`config.mk`:
```
export PLATFORM = asap7
export DESIGN_NAME = sys_ctrl_rx_flat
export DESIGN_NICKNAME = d
export VERILOG_FILES = /design/src/rtl/sys_ctrl_pkg.sv /design/src/rtl/sys_ctrl_rx_if.sv /design/src/rtl/sys_ctrl_rx.sv /design/src/flat_wrapper.sv
export SDC_FILE = /design/constraint.sdc
export NUM_CORES = 1
export LEC_CHECK = 0
export BUFFER_PORTS_ARGS = -buffer_cell BUFx2_ASAP7_75t_R
export CORE_AREA = 1 1 11.8 12
export CORNER = TC
export DETAILED_ROUTE_END_ITERATION = 10
export DIE_AREA = 0 0 12.8 13
export GPL_ROUTABILITY_DRIVEN = 0
export GPL_TIMING_DRIVEN = 0
export MAX_ROUTING_LAYER = M5
export PLACE_DENSITY_LB_ADDON = 0.2
export SLEW_MARGIN = 30
export SYNTH_ARGS = -nofsm -noshare
export SYNTH_HDL_FRONTEND = slang
export SYNTH_SLANG_ARGS = --single-unit
```
`constraint.sdc`:
```
# times in ps, capacitances in fF
create_clock -name clk -period 325 [get_ports clk]
set_input_delay 32.5 -clock clk [delete_from_list [all_inputs] [get_ports clk]]
set_output_delay 32.5 -clock clk [all_outputs]
set_load 2 [all_outputs]
```
`src/rtl/sys_ctrl_pkg.sv`:
```
// Shared definitions for the UART command parser.
// Contents: command codes (first byte of a frame), register-file addresses that
// receive the ALU operands, and the parser state encoding.
package sys_ctrl_pkg;

    localparam logic [7:0] CMD_WR      = 8'hAA;  // write: addr, data
    localparam logic [7:0] CMD_RD      = 8'hBB;  // read: addr
    localparam logic [7:0] CMD_ALU     = 8'hCC;  // ALU with operands: opA, opB, fun
    localparam logic [7:0] CMD_ALU_NOP = 8'hDD;  // ALU without operands: fun

    localparam int unsigned OPA_ADDR = 0;
    localparam int unsigned OPB_ADDR = 1;

    typedef enum logic [2:0] {
        ST_IDLE,
        ST_WR_ADDR,
        ST_WR_DATA,
        ST_RD_ADDR,
        ST_ALU_A,
        ST_ALU_B,
        ST_ALU_FUN,
        ST_WAIT_RSP
    } state_t;

endpackage

```
`src/rtl/sys_ctrl_rx_if.sv`:
```
// Received-byte stream from the UART receiver into the command parser.
// Signals: rx_data (received byte), rx_valid (one-cycle pulse per frame),
// parity_error / stop_error (qualify the current rx_valid).
// Modports: master = UART receiver side, slave = parser side.
interface sys_ctrl_rx_if #(
    parameter int unsigned DATA_W = 8
);
    logic [DATA_W-1:0] rx_data;
    logic              rx_valid;
    logic              parity_error;
    logic              stop_error;

    modport master (output rx_data, rx_valid, parity_error, stop_error);
    modport slave  (input  rx_data, rx_valid, parity_error, stop_error);
endinterface

```
`src/rtl/sys_ctrl_rx.sv`:
```
// Command parser downstream of the UART receiver. Decodes multi-byte frames
// into single-cycle register write/read strobes and ALU execute strobes.
// Ports:
//   clk, rst       - system clock, synchronous active-high reset
//   rx             - received byte stream (sys_ctrl_rx_if.slave)
//   rsp_ready      - response path can accept a read or ALU result
//   rf_wr_en/rf_rd_en/rf_addr/rf_wr_data - register-file request
//   alu_en/alu_fun - ALU execute strobe and function
//   busy           - a frame is in progress or a request is pending
//   cmd_err        - pulse on an aborted or illegal frame
//   overrun        - pulse when a byte is dropped while waiting on rsp_ready
// Optional: define SYS_CTRL_RX_TIMEOUT_EN to abort partial frames after
// TIMEOUT_CYC cycles without a received byte.
module sys_ctrl_rx
    import sys_ctrl_pkg::*;
#(
    parameter int unsigned DATA_W      = 8,
    parameter int unsigned ADDR_W      = 4,
    parameter int unsigned FUN_W       = 4,
    parameter int unsigned TIMEOUT_CYC = 2048
) (
    input  logic                clk,
    input  logic                rst,
    sys_ctrl_rx_if.slave        rx,
    input  logic                rsp_ready,
    output logic                rf_wr_en,
    output logic                rf_rd_en,
    output logic [ADDR_W-1:0]   rf_addr,
    output logic [DATA_W-1:0]   rf_wr_data,
    output logic                alu_en,
    output logic [FUN_W-1:0]    alu_fun,
    output logic                busy,
    output logic                cmd_err,
    output logic                overrun
);

    state_t            state, state_n;
    logic [DATA_W-1:0] rx_byte;
    logic              good, bad, addr_ok, timeout_hit;

    // Pending request captured before the response path is ready.
    logic [ADDR_W-1:0] addr_q, addr_n;
    logic [FUN_W-1:0]  fun_q, fun_n;
    logic              pend_alu, pend_alu_n;

    logic              rf_wr_en_n, rf_rd_en_n, alu_en_n, cmd_err_n, overrun_n;
    logic [ADDR_W-1:0] rf_addr_n;
    logic [DATA_W-1:0] rf_wr_data_n;
    logic [FUN_W-1:0]  alu_fun_n;

    assign rx_byte = rx.rx_data;
    assign good    = rx.rx_valid & ~rx.parity_error & ~rx.stop_error;
    assign bad     = rx.rx_valid & (rx.parity_error | rx.stop_error);
    assign addr_ok = (rx_byte[DATA_W-1:ADDR_W] == '0);
    assign busy    = (state != ST_IDLE);

`ifdef SYS_CTRL_RX_TIMEOUT_EN
    localparam int unsigned TO_W = $clog2(TIMEOUT_CYC);
    logic [TO_W-1:0] idle_cnt;
    logic            timed;

    // WAIT_RSP and IDLE are not subject to the inter-byte timeout.
    assign timed       = (state != ST_IDLE) && (state != ST_WAIT_RSP);
    assign timeout_hit = timed && !rx.rx_valid && (idle_cnt == TO_W'(TIMEOUT_CYC - 1));

    always_ff @(posedge clk) begin
        if (rst || rx.rx_valid || !timed) begin
            idle_cnt <= '0;
        end else begin
            idle_cnt <= idle_cnt + 1'b1;
        end
    end
`else
    assign timeout_hit = 1'b0;
`endif

    always_comb begin
        state_n      = state;
        addr_n       = addr_q;
        fun_n        = fun_q;
        pend_alu_n   = pend_alu;
        rf_wr_en_n   = 1'b0;
        rf_rd_en_n   = 1'b0;
        alu_en_n     = 1'b0;
        cmd_err_n    = 1'b0;
        overrun_n    = 1'b0;
        rf_addr_n    = rf_addr;
        rf_wr_data_n = rf_wr_data;
        alu_fun_n    = alu_fun;

        if (state == ST_WAIT_RSP) begin
            // Every byte arriving here is dropped, including one on the exit cycle.
            overrun_n = rx.rx_valid;
            if (rsp_ready) begin
                state_n = ST_IDLE;
                if (pend_alu) begin
                    alu_en_n  = 1'b1;
                    alu_fun_n = fun_q;
                end else begin
                    rf_rd_en_n = 1'b1;
                    rf_addr_n  = addr_q;
                end
            end
        end else if (bad) begin
            cmd_err_n = 1'b1;
            state_n   = ST_IDLE;
        end else if (good) begin
            unique case (state)
                ST_IDLE: begin
                    if (rx_byte == DATA_W'(CMD_WR))           state_n = ST_WR_ADDR;
                    else if (rx_byte == DATA_W'(CMD_RD))      state_n = ST_RD_ADDR;
                    else if (rx_byte == DATA_W'(CMD_ALU))     state_n = ST_ALU_A;
                    else if (rx_byte == DATA_W'(CMD_ALU_NOP)) state_n = ST_ALU_FUN;
                    else                                      cmd_err_n = 1'b1;
                end
                ST_WR_ADDR, ST_RD_ADDR: begin
                    if (!addr_ok) begin
                        cmd_err_n = 1'b1;
                        state_n   = ST_IDLE;
                    end else if (state == ST_WR_ADDR) begin
                        addr_n  = rx_byte[ADDR_W-1:0];
                        state_n = ST_WR_DATA;
                    end else if (rsp_ready) begin
                        rf_rd_en_n = 1'b1;
                        rf_addr_n  = rx_byte[ADDR_W-1:0];
                        state_n    = ST_IDLE;
                    end else begin
                        addr_n     = rx_byte[ADDR_W-1:0];
                        pend_alu_n = 1'b0;
                        state_n    = ST_WAIT_RSP;
                    end
                end
                ST_WR_DATA: begin
                    rf_wr_en_n   = 1'b1;
                    rf_addr_n    = addr_q;
                    rf_wr_data_n = rx_byte;
                    state_n      = ST_IDLE;
                end
                ST_ALU_A, ST_ALU_B: begin
                    rf_wr_en_n   = 1'b1;
                    rf_addr_n    = (state == ST_ALU_A) ? ADDR_W'(OPA_ADDR) : ADDR_W'(OPB_ADDR);
                    rf_wr_data_n = rx_byte;
                    state_n      = (state == ST_ALU_A) ? ST_ALU_B : ST_ALU_FUN;
                end
                ST_ALU_FUN: begin
                    if (rsp_ready) begin
                        alu_en_n  = 1'b1;
                        alu_fun_n = rx_byte[FUN_W-1:0];
                        state_n   = ST_IDLE;
                    end else begin
                        fun_n      = rx_byte[FUN_W-1:0];
                        pend_alu_n = 1'b1;
                        state_n    = ST_WAIT_RSP;
                    end
                end
                default: state_n = ST_IDLE;
            endcase
        end else if (timeout_hit) begin
            cmd_err_n = 1'b1;
            state_n   = ST_IDLE;
        end
    end

    always_ff @(posedge clk) begin
        if (rst) begin
            state      <= ST_IDLE;
            addr_q     <= '0;
            fun_q      <= '0;
            pend_alu   <= 1'b0;
            rf_wr_en   <= 1'b0;
            rf_rd_en   <= 1'b0;
            alu_en     <= 1'b0;
            cmd_err    <= 1'b0;
            overrun    <= 1'b0;
            rf_addr    <= '0;
            rf_wr_data <= '0;
            alu_fun    <= '0;
        end else begin
            state      <= state_n;
            addr_q     <= addr_n;
            fun_q      <= fun_n;
            pend_alu   <= pend_alu_n;
            rf_wr_en   <= rf_wr_en_n;
            rf_rd_en   <= rf_rd_en_n;
            alu_en     <= alu_en_n;
            cmd_err    <= cmd_err_n;
            overrun    <= overrun_n;
            rf_addr    <= rf_addr_n;
            rf_wr_data <= rf_wr_data_n;
            alu_fun    <= alu_fun_n;
        end
    end

endmodule
```
`src/flat_wrapper.sv`:
```
// flat-port wrapper written by rule: the top's interface ports become plain ports
module sys_ctrl_rx_flat import sys_ctrl_pkg::*;
#(
    parameter int unsigned DATA_W      = 8,
    parameter int unsigned ADDR_W      = 4,
    parameter int unsigned FUN_W       = 4,
    parameter int unsigned TIMEOUT_CYC = 2048
)
  (clk, rst, rsp_ready, rf_wr_en, rf_rd_en, rf_addr, rf_wr_data, alu_en, alu_fun, busy, cmd_err, overrun, rx_rx_data, rx_rx_valid, rx_parity_error, rx_stop_error);
  sys_ctrl_rx_if #(.DATA_W(DATA_W)) rx_i ();
  input  logic clk;
  input  logic rst;
  input  logic rsp_ready;
  output logic rf_wr_en;
  output logic rf_rd_en;
  output logic [ADDR_W-1:0] rf_addr;
  output logic [DATA_W-1:0] rf_wr_data;
  output logic alu_en;
  output logic [FUN_W-1:0] alu_fun;
  output logic busy;
  output logic cmd_err;
  output logic overrun;
  input wire logic [$bits(rx_i.rx_data)-1:0] rx_rx_data;
  input wire logic [$bits(rx_i.rx_valid)-1:0] rx_rx_valid;
  input wire logic [$bits(rx_i.parity_error)-1:0] rx_parity_error;
  input wire logic [$bits(rx_i.stop_error)-1:0] rx_stop_error;
  assign rx_i.rx_data = rx_rx_data;
  assign rx_i.rx_valid = rx_rx_valid;
  assign rx_i.parity_error = rx_parity_error;
  assign rx_i.stop_error = rx_stop_error;
  sys_ctrl_rx #(.DATA_W(DATA_W), .ADDR_W(ADDR_W), .FUN_W(FUN_W), .TIMEOUT_CYC(TIMEOUT_CYC)) u_core (.clk(clk), .rst(rst), .rx(rx_i), .rsp_ready(rsp_ready), .rf_wr_en(rf_wr_en), .rf_rd_en(rf_rd_en), .rf_addr(rf_addr), .rf_wr_data(rf_wr_data), .alu_en(alu_en), .alu_fun(alu_fun), .busy(busy), .cmd_err(cmd_err), .overrun(overrun));
endmodule
```
# After elaboration in Yosys (flattened, before gate mapping)
# Cells that the tools add are included.
[totals] ff_bits=33 out_inout_bits=22 wordCells=128
[classes] bitwise=10 muxes=60 n_reduce_logical=21 n_eq_ne=25
[op_table] op="$mux 4" count=16
[op_table] op="$mux 3" count=11
[op_table] op="$eq 8x8->1 const B" count=4
[op_table] op="$mux 1" count=28
[op_table] op="$reduce_and 8->1" count=2
[op_table] op="$eq 3x3->1 const B" count=4
[op_table] op="$ne 2x2->1 const B" count=6
[op_table] op="$pmux 3 s4" count=1
[op_table] op="$pmux 4 s3" count=1
[op_table] op="$reduce_and 6->1" count=2
[op_table] op="$reduce_or 2->1" count=4
[op_table] op="$ne 7x1->1 const B" count=1
[op_table] op="$eq 3x2->1 const B" count=2
[op_table] op="$ne 2x1->1 const B" count=3
[op_table] op="$ne 6x6->1 const B" count=1
[op_table] op="$not 1->1" count=6
[op_table] op="$reduce_bool 2->1" count=3
[op_table] op="$reduce_bool 3->1" count=2
[op_table] op="$reduce_and 5->1" count=1
[op_table] op="$logic_not 4->1" count=1
[op_table] op="$ne 4x4->1 const B" count=1
[op_table] op="$pmux 1 s2" count=2
[op_table] op="$reduce_and 4->1" count=1
[op_table] op="$reduce_bool 4->1" count=1
[op_table] op="10 further kinds" count=12

# Longest topological paths before layout
# Gate-level depths: netlist of the first run.
[logic_depth] word_depth=9 mapped_depth=8 ltp_nobuf=5

# Worst setup path before layout of the first run
# OpenSTA, ideal clock, no wires.
[synth_path] path_type="reg2reg" from="reg u_core.state[0]" to="reg u_core.rf_addr[1]" arrival_ps=243.3 setup_slack_ps=61.6 path_stages_with_launch=8 synth_period_minus_slack_ps=263.4 required_ps=304.8 path_buffers=3 setup_time_ps=20.2 path_cell_list="DFFHQNx1 > BUFx3 > OR3x1 > BUFx3 > AO32x1 > BUFx2 > NAND3x2 > OA211x2"
[synth_via] elab_chain_len=6 word_cells_on_any_way=21
[synth_lines] element="start, declared" line="sys_ctrl_rx.sv:37" source="state_t state, state_n;"
[synth_lines] element="start signal, assigned" line="sys_ctrl_rx.sv:179" source="state <= state_n;"
[synth_lines] element="$eq 3x3->1, or another cell as far along" line="sys_ctrl_rx.sv:108" source="unique case (state)"
[synth_lines] element="$reduce_or 2->1" line="sys_ctrl_rx.sv:108"
[synth_lines] element="$pmux 4 s3" line="sys_ctrl_rx.sv:108"
[synth_lines] element="$mux 4" line="sys_ctrl_rx.sv:107" source="end else if (good) begin"
[synth_lines] element="$mux 4" line="sys_ctrl_rx.sv:104" source="end else if (bad) begin"
[synth_lines] element="$mux 4" line="sys_ctrl_rx.sv:91" source="if (state == ST_WAIT_RSP) begin"
[synth_lines] element="end signal, assigned" line="sys_ctrl_rx.sv:188" source="rf_addr <= rf_addr_n;"
[synth_lines] element="end, declared" line="sys_ctrl_rx.sv:28" source="output logic [ADDR_W-1:0] rf_addr,"
# Several ways; a longest one is shown, not always the timed one. The select of a mux whose other input is x is not followed.
# A chain may end at the register's enable or synchronous reset.

# Worst setup path in the final report of the first run
[layout_path] from="reg u_core.state[0]" to="reg u_core.rf_addr[0]"
[layout_via] elab_chain_len=6 word_cells_on_any_way=22
[layout_lines] element="$eq 3x3->1, or another cell as far along" line="sys_ctrl_rx.sv:108, sys_ctrl_rx.sv:141"
[layout_lines] element="$mux 1 or $reduce_or 2->1 (tied branches)" line="sys_ctrl_rx.sv:141, sys_ctrl_rx.sv:108"
[layout_lines] element="$pmux 4 s3" line="sys_ctrl_rx.sv:108"
[layout_lines] element="$mux 4" line="sys_ctrl_rx.sv:107"
[layout_lines] element="$mux 4" line="sys_ctrl_rx.sv:104"
[layout_lines] element="$mux 4" line="sys_ctrl_rx.sv:91"
# Several ways; a longest one is shown, not always the timed one. The select of a mux whose other input is x is not followed.

==> metrics.cfg, run 1 <==
[synthesis]
synth_common_cells = 34 x NAND2x1, 33 x DFFHQNx1, 32 x INVx1
syn-cell-area_um2 = 28.4
synthArstFlopShare_pct = 0
ys_types = 36
post-synth-top-area-fraction_pct = 33.9
yosysMostFrequentCell = NAND2x1
ys_ff_latch = 33
synth_fp_nets = 242
yosysWarnings = 1
netlist_instances = 228
avgSynthCellArea_um2 = 0.124
ys_seq_area_share_pct = 33.9
synth_area_leader_cell = DFFHQNx1
synth_ff_type = DFFHQNx1
synth_area_leaders = DFFHQNx1 34%, OA211x2 11%, NAND2x1 10%

[sta]
slew-limit-headroom_pct = 70.3
fin_skew_ps = 2.06
max_freq_mhz = 3620
hold_ws_ps = 4.75
setup_viol = 0
setup-tns-final_ps = 0
period_share_pct = 84.9
finalHoldViolations = 0
min_period_ps = 276
grt_setup_unrepaired = false
worstMarginPinSlew_ps = 94.9
slew_violations = 0

[clocking]
cts_tree = built
clk_pin_slew_ps = 21
cts_buffers = 5
cts_resized = 0
clock_path_buffers = 2
cts_hold_buffers = 0
clk_latency_ps = 55
htreeDepth = 2
ctsRootBufferMaster = BUFx4
clock-sinks = 33
cts_setup_buffers = 0

[layout]
stdcell_count = 348
nets = 281
final_core_util_pct = 29.3
drive_gt1_share_pct = 42.2
area_growth_pct = 19.9
antennaDiodeCount = 0
final_area_um2 = 34.0

[setup_path]
cp.required_ps = 369
worstSetupStartpointType = register
crit_fanout = 10
critPathTopFamily = simple AND/OR/NAND/NOR gates
critPathCaptureType = register
path_class = register to register
worstPathCellList = BUFx3 > INVx2 > BUFx3 > AND2x2 > AOI221x1 > AND5x1 > AO21x1
r2r_setup_slack_ps = 49
cp_slowest_stage_delay_ps = 54
crit_path_frequent_cell = BUFx3
worst-path-buf-inv = 3
slowest_stage = AND5x1
cp.arrival_ps = 320

[drt]
route.m4.wl_um = 34
wl_m3_um = 306
dr.pass1.iters = 4
detail_route.wirelength_um = 616
avgRoutedWirePerCell_um = 1.77
drtIter0Drc = 55
ant_nets = 0
drc = 0
wl_m2_um = 252
routed_via_density = 5.99
num_vias = 2085

[place]
dp_hpwl_um = 470
dp.cells = 339
placed_area_um2 = 33.0
io_buffers = 31

[grt]
grt_pass1_vias = 1919
grt_max_degree = 11
grt_pass1_wl_um = 954
grt_overflow = 0
gr-usage-all-layers_pct = 5.97

[power]
p_comb_share_pct = 8.4
p_int_mw = 0.185
power.density_nw_per_um2 = 6990
power_leakage_nw = 32.7
ir_drop_mv = 1.94
sequentialPowerShare_pct = 50.5
p_clk_share_pct = 41.1
swShare_pct = 22.3
p_sw_mw = 0.0532

[floorplanning]
coreArea_um2 = 116
ios = 36
die_h_um = 13
die_w_um = 12.8
initial_core_util_pct = 24.4
rows = 40
die_area_um2 = 166

[min_path]
hold_class = primary input to register

[run]
cap_violations = 0

[outcome]
outcome = finished, final reports clean

[per-stage QoR]
stage          power, mW  setup slack (ps)
2_1_floorplan      0.139              61.6
3_3_place_gp       0.145              40.7
4_1_cts            0.240              46.6
6_report           0.238              49.0
5_1_grt            0.244              38.9
3_5_place_dp       0.145              40.4
[power groups by stage]
stage | Sequential (mW) | Clock [mW] | Combinational (mW)
detailed placement | 0.125 | 0 | 0.0200
global placement | 0.125 | 0 | 0.0200
floorplan | 0.125 | 0 | 0.0135
global route | 0.120 | 0.103 | 0.0211
CTS | 0.120 | 0.0995 | 0.0201
finish | 0.120 | 0.0979 | 0.0199
[state kept, by name, summed over array words and instances (netlist names)]
| name | count |
|---|---|
| u_core.addr_q | 4 |
| u_core.alu_en | 1 |
| u_core.alu_fun | 4 |
| u_core.cmd_err | 1 |
| u_core.fun_q | 4 |
| u_core.overrun | 1 |
| u_core.pend_alu | 1 |
| u_core.rf_addr | 4 |
| u_core.rf_rd_en | 1 |
| u_core.rf_wr_data | 8 |
| u_core.rf_wr_en | 1 |
| u_core.state | 3 |
[cells by family after synthesis]
group           after synthesis  synth area share (%)
simple gates                 77                  25.4
flops                        33                  33.9
buf+inv                      54                  12.0
compound gates               62                  27.5
xor+xnor                      2                  1.13
[placed cells by master (no fill, tap or decap)]
master / Yosys / final
BUFx2: 11 / 44
NAND2x1: 34 / 34
DFFHQNx1: 33 / 33
INVx1: 32 / 32
OA211x2: 27 / 27
NOR2x1: 8 / 8
AO21x1: 8 / 8
OR3x1: 7 / 7
AND3x1: 6 / 6
AND2x2: 6 / 6
OA21x2: 6 / 6
AOI211x1: 6 / 6
BUFx3: 5 / 5
BUFx4: 0 / 5
OR2x2: 4 / 4
OR4x1: 3 / 3
BUFx10: 1 / 3
AO32x1: 3 / 3
AND4x1: 3 / 3
OAI22x1: 3 / 3
BUFx6f: 2 / 2
OAI21x1: 2 / 2
AND5x1: 2 / 2
AO31x2: 2 / 2
AOI21x1: 2 / 2
INVx4: 1 / 1
INVx2: 1 / 1
BUFx4f: 1 / 1
AOI221x1: 1 / 1
OR5x1: 1 / 1
NOR3x1: 1 / 1
NAND3x2: 1 / 1
XOR2x2: 1 / 1
AND4x2: 1 / 1
XNOR2x2: 1 / 1
OA31x2: 1 / 1
AO221x2: 1 / 1
[routing by layer]
layer	share of wire (%)	up-vias	GRT usage, %
M1	-	855	-
M2	41	1120	9.86
M3	50	82	9.22
M4	5.5	28	1.60
M5	3.6	0	1.66
M6	0	0	-
M7	0	-	-
[worst reg2reg max path: cells and delay by family, from the launching register on]
| kind | cells | stage delay (ps) |
|---|---|---|
| buf+inv | 3 | 67 |
| flops | 1 | 52 |
| compound gates | 2 | 66 |
| simple gates | 2 | 81 |
[worst paths after layout]
check,from,to,cells past startpoint
worst max-delay path,u_core.state[0],u_core.rf_addr[0],7
worst min-delay path,rst,u_core.alu_fun[1],2
worst max register to register,u_core.state[0],u_core.rf_addr[0],7
worst min register to register,u_core.alu_fun[1],u_core.alu_fun[1],1
[final cells by class]
class / count / area (um^2)
Fill cell: 585 / 82.0
Multi-Input combinational cell: 141 / 15.4
Sequential cell: 33 / 9.62
Timing Repair Buffer: 32 / 2.33
Tap cell: 80 / 2.33
Buffer: 20 / 1.85
Inverter: 34 / 1.55
Clock buffer: 8 / 0.991
Power figures use the tool's default switching activity.
==> run 2: changes to the inputs <==
Settings changed: ABC_AREA set to 1, CORE_AREA 1 1 11.8 12 to 1 1 12.1 12.3, DIE_AREA 0 0 12.8 13 to 0 0 13.1 13.3.
Clock period 325 ps to 260 ps, I/O delays scaled along.
==> run 2 against run 1 <==
Against the previous run: setup slack lost 45 ps; die area grew 4.7%; routed wire length grew 1.8%; global-route usage is essentially flat; combinational power grew to 4.0 times the previous value; largest power group is now clock.
==> metrics.cfg, run 2 <==
[outcome]
outcome = finished, final reports clean

[synthesis]
post-synth-top-area-fraction_pct = 32.0
ys_ff_latch = 33
ys_types = 27
synth_fp_nets = 273
ys_seq_area_share_pct = 32.0
synth_area_leaders = DFFHQNx1 32%, AOI21x1 11%, OA21x2 9.2%
netlist_instances = 259
synthArstFlopShare_pct = 0
synth_ff_type = DFFHQNx1
yosysWarnings = 1
synth_area_leader_cell = DFFHQNx1
synth_common_cells = 44 x INVx1, 33 x DFFHQNx1, 29 x AOI21x1
avgSynthCellArea_um2 = 0.116
yosysMostFrequentCell = INVx1
syn-cell-area_um2 = 30.1

[sta]
fin_skew_ps = 2.45
hold_ws_ps = 3.74
min_period_ps = 256
slew_violations = 0
setup_viol = 0
slew-limit-headroom_pct = 78.3
period_share_pct = 98.5
worstMarginPinSlew_ps = 69.4
setup-tns-final_ps = 0
setup_ws_ps = 3.79
grt_setup_unrepaired = true
finalHoldViolations = 0
max_freq_mhz = 3900

[grt]
grt_overflow = 0
grt_max_degree = 12
gr-usage-all-layers_pct = 6.00
grt_pass1_wl_um = 1010
grt_pass1_vias = 2109

[min_path]
hold_start = rst
hold_class = primary input to register

[drt]
route.m4.wl_um = 37
wl_m2_um = 285
detail_route.wirelength_um = 627
drc = 0
dr.pass1.iters = 2
num_vias = 2169
wl_m3_um = 286
avgRoutedWirePerCell_um = 1.58
ant_nets = 0
routed_via_density = 5.48
drtIter0Drc = 33

[power]
p_clk_share_pct = 40.8
p_comb_share_pct = 20.2
power.density_nw_per_um2 = 10500
p_total_mw = 0.398
swShare_pct = 27.0
power_leakage_nw = 35.9
ir_drop_mv = 2.97
p_sw_mw = 0.107
sequentialPowerShare_pct = 39.1
p_int_mw = 0.290

[layout]
final_cell_mix = 43 x INVx1, 41 x BUFx2, 32 x DFFHQNx1
layout_commonest_cell = INVx1
top_register = u_core.rf_wr_data
antennaDiodeCount = 0
area_growth_pct = 26.2
nets = 327
largest_register_ffs = 8
drive_gt1_share_pct = 39.8
fill_cells = 651

[floorplanning]
ios = 36
initial_core_util_pct = 24.6
die_area_um2 = 174
rows = 41
die_w_um = 13.1
coreArea_um2 = 123
die_h_um = 13.3

[clocking]
clk_latency_ps = 55
clk_pin_slew_ps = 23
cts_tree = built
cts_buffers = 5
clock-sinks = 33
clock_path_buffers = 2
htreeDepth = 2
ctsRootBufferMaster = BUFx4

[setup_path]
cp.arrival_ps = 230
path_class = register to output pin
cp.required_ps = 234
crit_path_end = busy
worstSetupPathDepth = 4
cp-startpoint = u_core.state[2]
critPathTopFamily = flip-flops
worstPathCellList = NAND2x1 > NOR2x1 > INVx2 > BUFx2
worstSetupStartpointType = register
r2r_start = u_core.state[2]
worst-path-buf-inv = 2
cp_slowest_stage_delay_ps = 77
crit_fanout = 4
r2r_setup_slack_ps = 8
critPathCaptureType = output pin
worst_r2r_path_depth = 7
slowest_stage = DFFHQNx2
reg2reg_to = u_core.rf_wr_data[6]

[place]
place_ws_ps = -17.1
io_buffers = 32
dp_hpwl_um = 491

[run]
cap_violations = 0

run 2: changes by cell type after synthesis, sizes merged, moves of 5 or more:
cell	before	now
AO21	8	16
AOI21	2	29
AOI211	6	0
BUF	20	11
INV	34	52
NAND2	34	25
NAND3	1	6
NOR2	8	24
OA21	6	27
OA211	27	1
OAI21	2	12
OR3	7	1
run 2: layout make-up:
class	count	area, um^2	area share [%]
plain buffers	10	0.948	2.50
inverters	52	2.46	6.49
well taps	82	2.39	6.30
flip-flops and latches	33	9.64	25.4
repair buffers	48	3.82	10.1
clock buffers	8	1.36	3.57
multi-input cells	163	17.4	45.7
run 2: repair_timing:
action,in CTS,in global routing
resized for setup,5,5
setup endpoints to repair,20,21
pin swaps,4,11
hold buffers,2,0
gates cloned,0,0
setup buffers,5,9
endpoints found under the hold margin,2,0
run 2: stage by stage:
| stage | utilization (%) | instances | cell area (um^2) |
|---|---|---|---|
| finish | 31.0 | 396 | 38.0 |
| floorplan | - | 259 | 30.2 |
| CTS | 30.2 | 388 | 37.0 |
| global route | 31.0 | 396 | 38.0 |
| detailed placement | 28.5 | 373 | 34.9 |
| global placement | 28.5 | 373 | 34.9 |
run 2: cell families (layout without fill, tap and decap cells):
logic type      Yosys count  after routing  share of synthesized area [%]
flops                    33             33                           32.0
simple gates             75             75                           25.1
buf+inv                  63            118                           11.3
compound gates           87             87                           31.0
xor+xnor                  1              1                          0.533
run 2: worst min-delay path by stage:
stage,depth (start not counted),slack (ps),end
CTS,3,3,u_core.fun_q[2]
global placement,2,52,u_core.overrun
detailed placement,2,52,u_core.overrun
global route,3,3,u_core.fun_q[2]
floorplan,1,29,u_core.overrun
finish,3,4,u_core.fun_q[2]
run 2: power groups by stage:
stage / clock, mW / combinational [mW] / sequential, mW
6_report: 0.162 / 0.0802 / 0.155
5_1_grt: 0.170 / 0.0848 / 0.155
4_1_cts: 0.164 / 0.0796 / 0.155
3_5_place_dp: 0 / 0.0763 / 0.162
3_3_place_gp: 0 / 0.0762 / 0.162
2_1_floorplan: 0 / 0.0618 / 0.162
run 2: worst reg2reg max path, stage by stage, from the launching register on:
cell and delay, ps:
DFFHQNx2 77, BUFx3 28, NAND3x1 23, NAND2x2 21, AND2x4 30, INVx3 17, OA21x2 24, OA21x2 21
run 2: routing by layer:
layer | share of wire, % | up-vias | global-route usage [%]
M1 | - | 932 | -
M2 | 45 | 1150 | 11.0
M3 | 46 | 69 | 8.68
M4 | 5.9 | 18 | 1.54
M5 | 2.7 | 0 | 1.38
M6 | 0 | 0 | -
M7 | 0 | - | -
==> run 3: changes to the inputs <==
Settings changed: ABC_AREA 1 to unset, CORE_AREA 1 1 12.1 12.3 to 1 1 11.8 12, DIE_AREA 0 0 13.1 13.3 to 0 0 12.8 13.
==> run 3 against run 2 <==
Against the previous run: sequential power is 3% lower; utilization decreased by 0.70 points; combinational power shrank 68%; non-clock buffer count down 2; first-iteration DRC count decreased by 18%; via count fell by 4.8%; clock-buffer cell count unchanged; global-route usage about the same; register-to-register slack worse by 3 ps; power is 26% lower; critical path depth increased by 3; hold slack better by 1.2 ps; largest cell class unchanged.
==> metrics.cfg, run 3 (synthesized netlist as in run 1, its figures left out) <==
[outcome]
outcome = finished, final reports clean

[floorplanning]
die_h_um = 13
ios = 36
die_area_um2 = 166
rows = 40
coreArea_um2 = 116
die_w_um = 12.8
initial_core_util_pct = 24.4

[setup_path]
crit_fanout = 8
crit_path_frequent_cell = BUFx6f
cp.required_ps = 304
slowest_stage = DFFHQNx1
cp_slowest_stage_delay_ps = 55
cp.arrival_ps = 299
worstPathCellList = BUFx6f > BUFx4f > OR3x1 > OR4x1 > BUFx6f > NAND2x1 > OA211x2
critPathCaptureType = register
worstSetupStartpointType = register
path_class = register to register

[clocking]
clk_latency_ps = 56
htreeDepth = 2
clk_pin_slew_ps = 22
cts_buffers = 5
clock_path_buffers = 2
clock-sinks = 33
cts_tree = built
ctsRootBufferMaster = BUFx4

[sta]
setup_ws_ps = 5.23
period_share_pct = 98.0
min_period_ps = 255
finalHoldViolations = 0
max_freq_mhz = 3930
setup-tns-final_ps = 0
slew-limit-headroom_pct = 81.6
grt_setup_unrepaired = true
slew_violations = 0
hold_ws_ps = 4.97
setup_viol = 0
worstMarginPinSlew_ps = 58.8
fin_skew_ps = 3.54

[place]
dp_hpwl_um = 470
io_buffers = 31
place_ws_ps = -18.3

[layout]
layout_commonest_cell = BUFx2
final_cell_mix = 39 x BUFx2, 34 x NAND2x1, 33 x DFFHQNx1
largest_register_ffs = 8
nets = 285
fill_cells = 572
antennaDiodeCount = 0
top_register = u_core.rf_wr_data
area_growth_pct = 23.9
drive_gt1_share_pct = 44.1

[drt]
routed_via_density = 5.86
avgRoutedWirePerCell_um = 1.75
dr.pass1.iters = 3
detail_route.wirelength_um = 616
num_vias = 2064
drtIter0Drc = 27
ant_nets = 0
drc = 0

[power]
p_clk_share_pct = 40.0
p_sw_mw = 0.0676
sequentialPowerShare_pct = 51.2
swShare_pct = 23.0
p_int_mw = 0.226
ir_drop_mv = 3.25
power.density_nw_per_um2 = 8350
power_leakage_nw = 35.4
p_comb_share_pct = 8.8
p_total_mw = 0.293

[grt]
grt_pass1_wl_um = 955
grt_pass1_vias = 1898
grt_max_degree = 18
gr-usage-all-layers_pct = 6.04
grt_overflow = 0

[run]
cap_violations = 0

[min_path]
hold_class = primary input to register

[run 3: final timing paths]
| kind | cells after the start | slack (ps) | end | from |
|---|---|---|---|---|
| setup / recovery | 7 | 5 | u_core.addr_q[0] | u_core.state[0] |
| hold / removal | 2 | 5 | u_core.rf_wr_data[7] | rx_rx_data[7] |
| hold reg to reg | 1 | 58 | u_core.alu_fun[1] | u_core.alu_fun[1] |
| setup reg to reg | 7 | 5 | u_core.addr_q[0] | u_core.state[0] |
[run 3: cell type report]
type | count | area, um^2 | share of cell area (%)
Timing Repair Buffer | 38 | 2.93 | 8.34
Buffer | 18 | 2.13 | 6.06
Tap cell | 80 | 2.33 | 6.64
Sequential cell | 33 | 9.62 | 27.4
Inverter | 34 | 1.56 | 4.44
Multi-Input combinational cell | 141 | 15.6 | 44.5
Clock buffer | 8 | 0.948 | 2.70
[run 3: power by group through the flow]
stage	Sequential [mW]	Clock (mW)	Combinational [mW]
floorplan	0.156	0	0.0170
global placement	0.156	0	0.0250
detailed placement	0.156	0	0.0250
CTS	0.150	0.119	0.0260
global route	0.150	0.125	0.0274
finish	0.150	0.117	0.0259
[run 3: per-layer routing]
layer / global-route usage [%] / vias to the layer above / routed length, um / share of wire (%)
M7: - / - / 0 / 0
M3: 9.00 / 81 / 294 / 48
M2: 10.0 / 1094 / 256 / 42
M1: - / 862 / - / -
M6: - / 0 / 0 / 0
M4: 1.75 / 27 / 36 / 5.8
M5: 1.93 / 0 / 28 / 4.5
[run 3: worst max-delay path, delay by kind of cell (launching register included)]
| family | cells | cell delay [ps] |
|---|---|---|
| AOI/OAI and AO/OA | 1 | 28 |
| buffers and inverters | 3 | 70 |
| DFF | 1 | 55 |
| and+or+nand+nor | 3 | 87 |
[run 3: timing repair]
action / 4_1_cts / 5_1_grt
hold buffers: 2 / 0
setup buffers: 3 / 2
setup endpoints to repair: 23 / 15
resized for setup: 10 / 8
endpoints found under the hold margin: 3 / 0
pin swaps: 4 / 10
[run 3: through the flow]
| step | std cells | cell area (um^2) | util, % |
|---|---|---|---|
| 2_1_floorplan | 228 | 28.4 | - |
| 3_3_place_gp | 339 | 33.0 | 28.4 |
| 3_5_place_dp | 339 | 33.0 | 28.4 |
| 4_1_cts | 351 | 34.8 | 29.9 |
| 5_1_grt | 352 | 35.2 | 30.3 |
| 6_report | 352 | 35.2 | 30.3 |
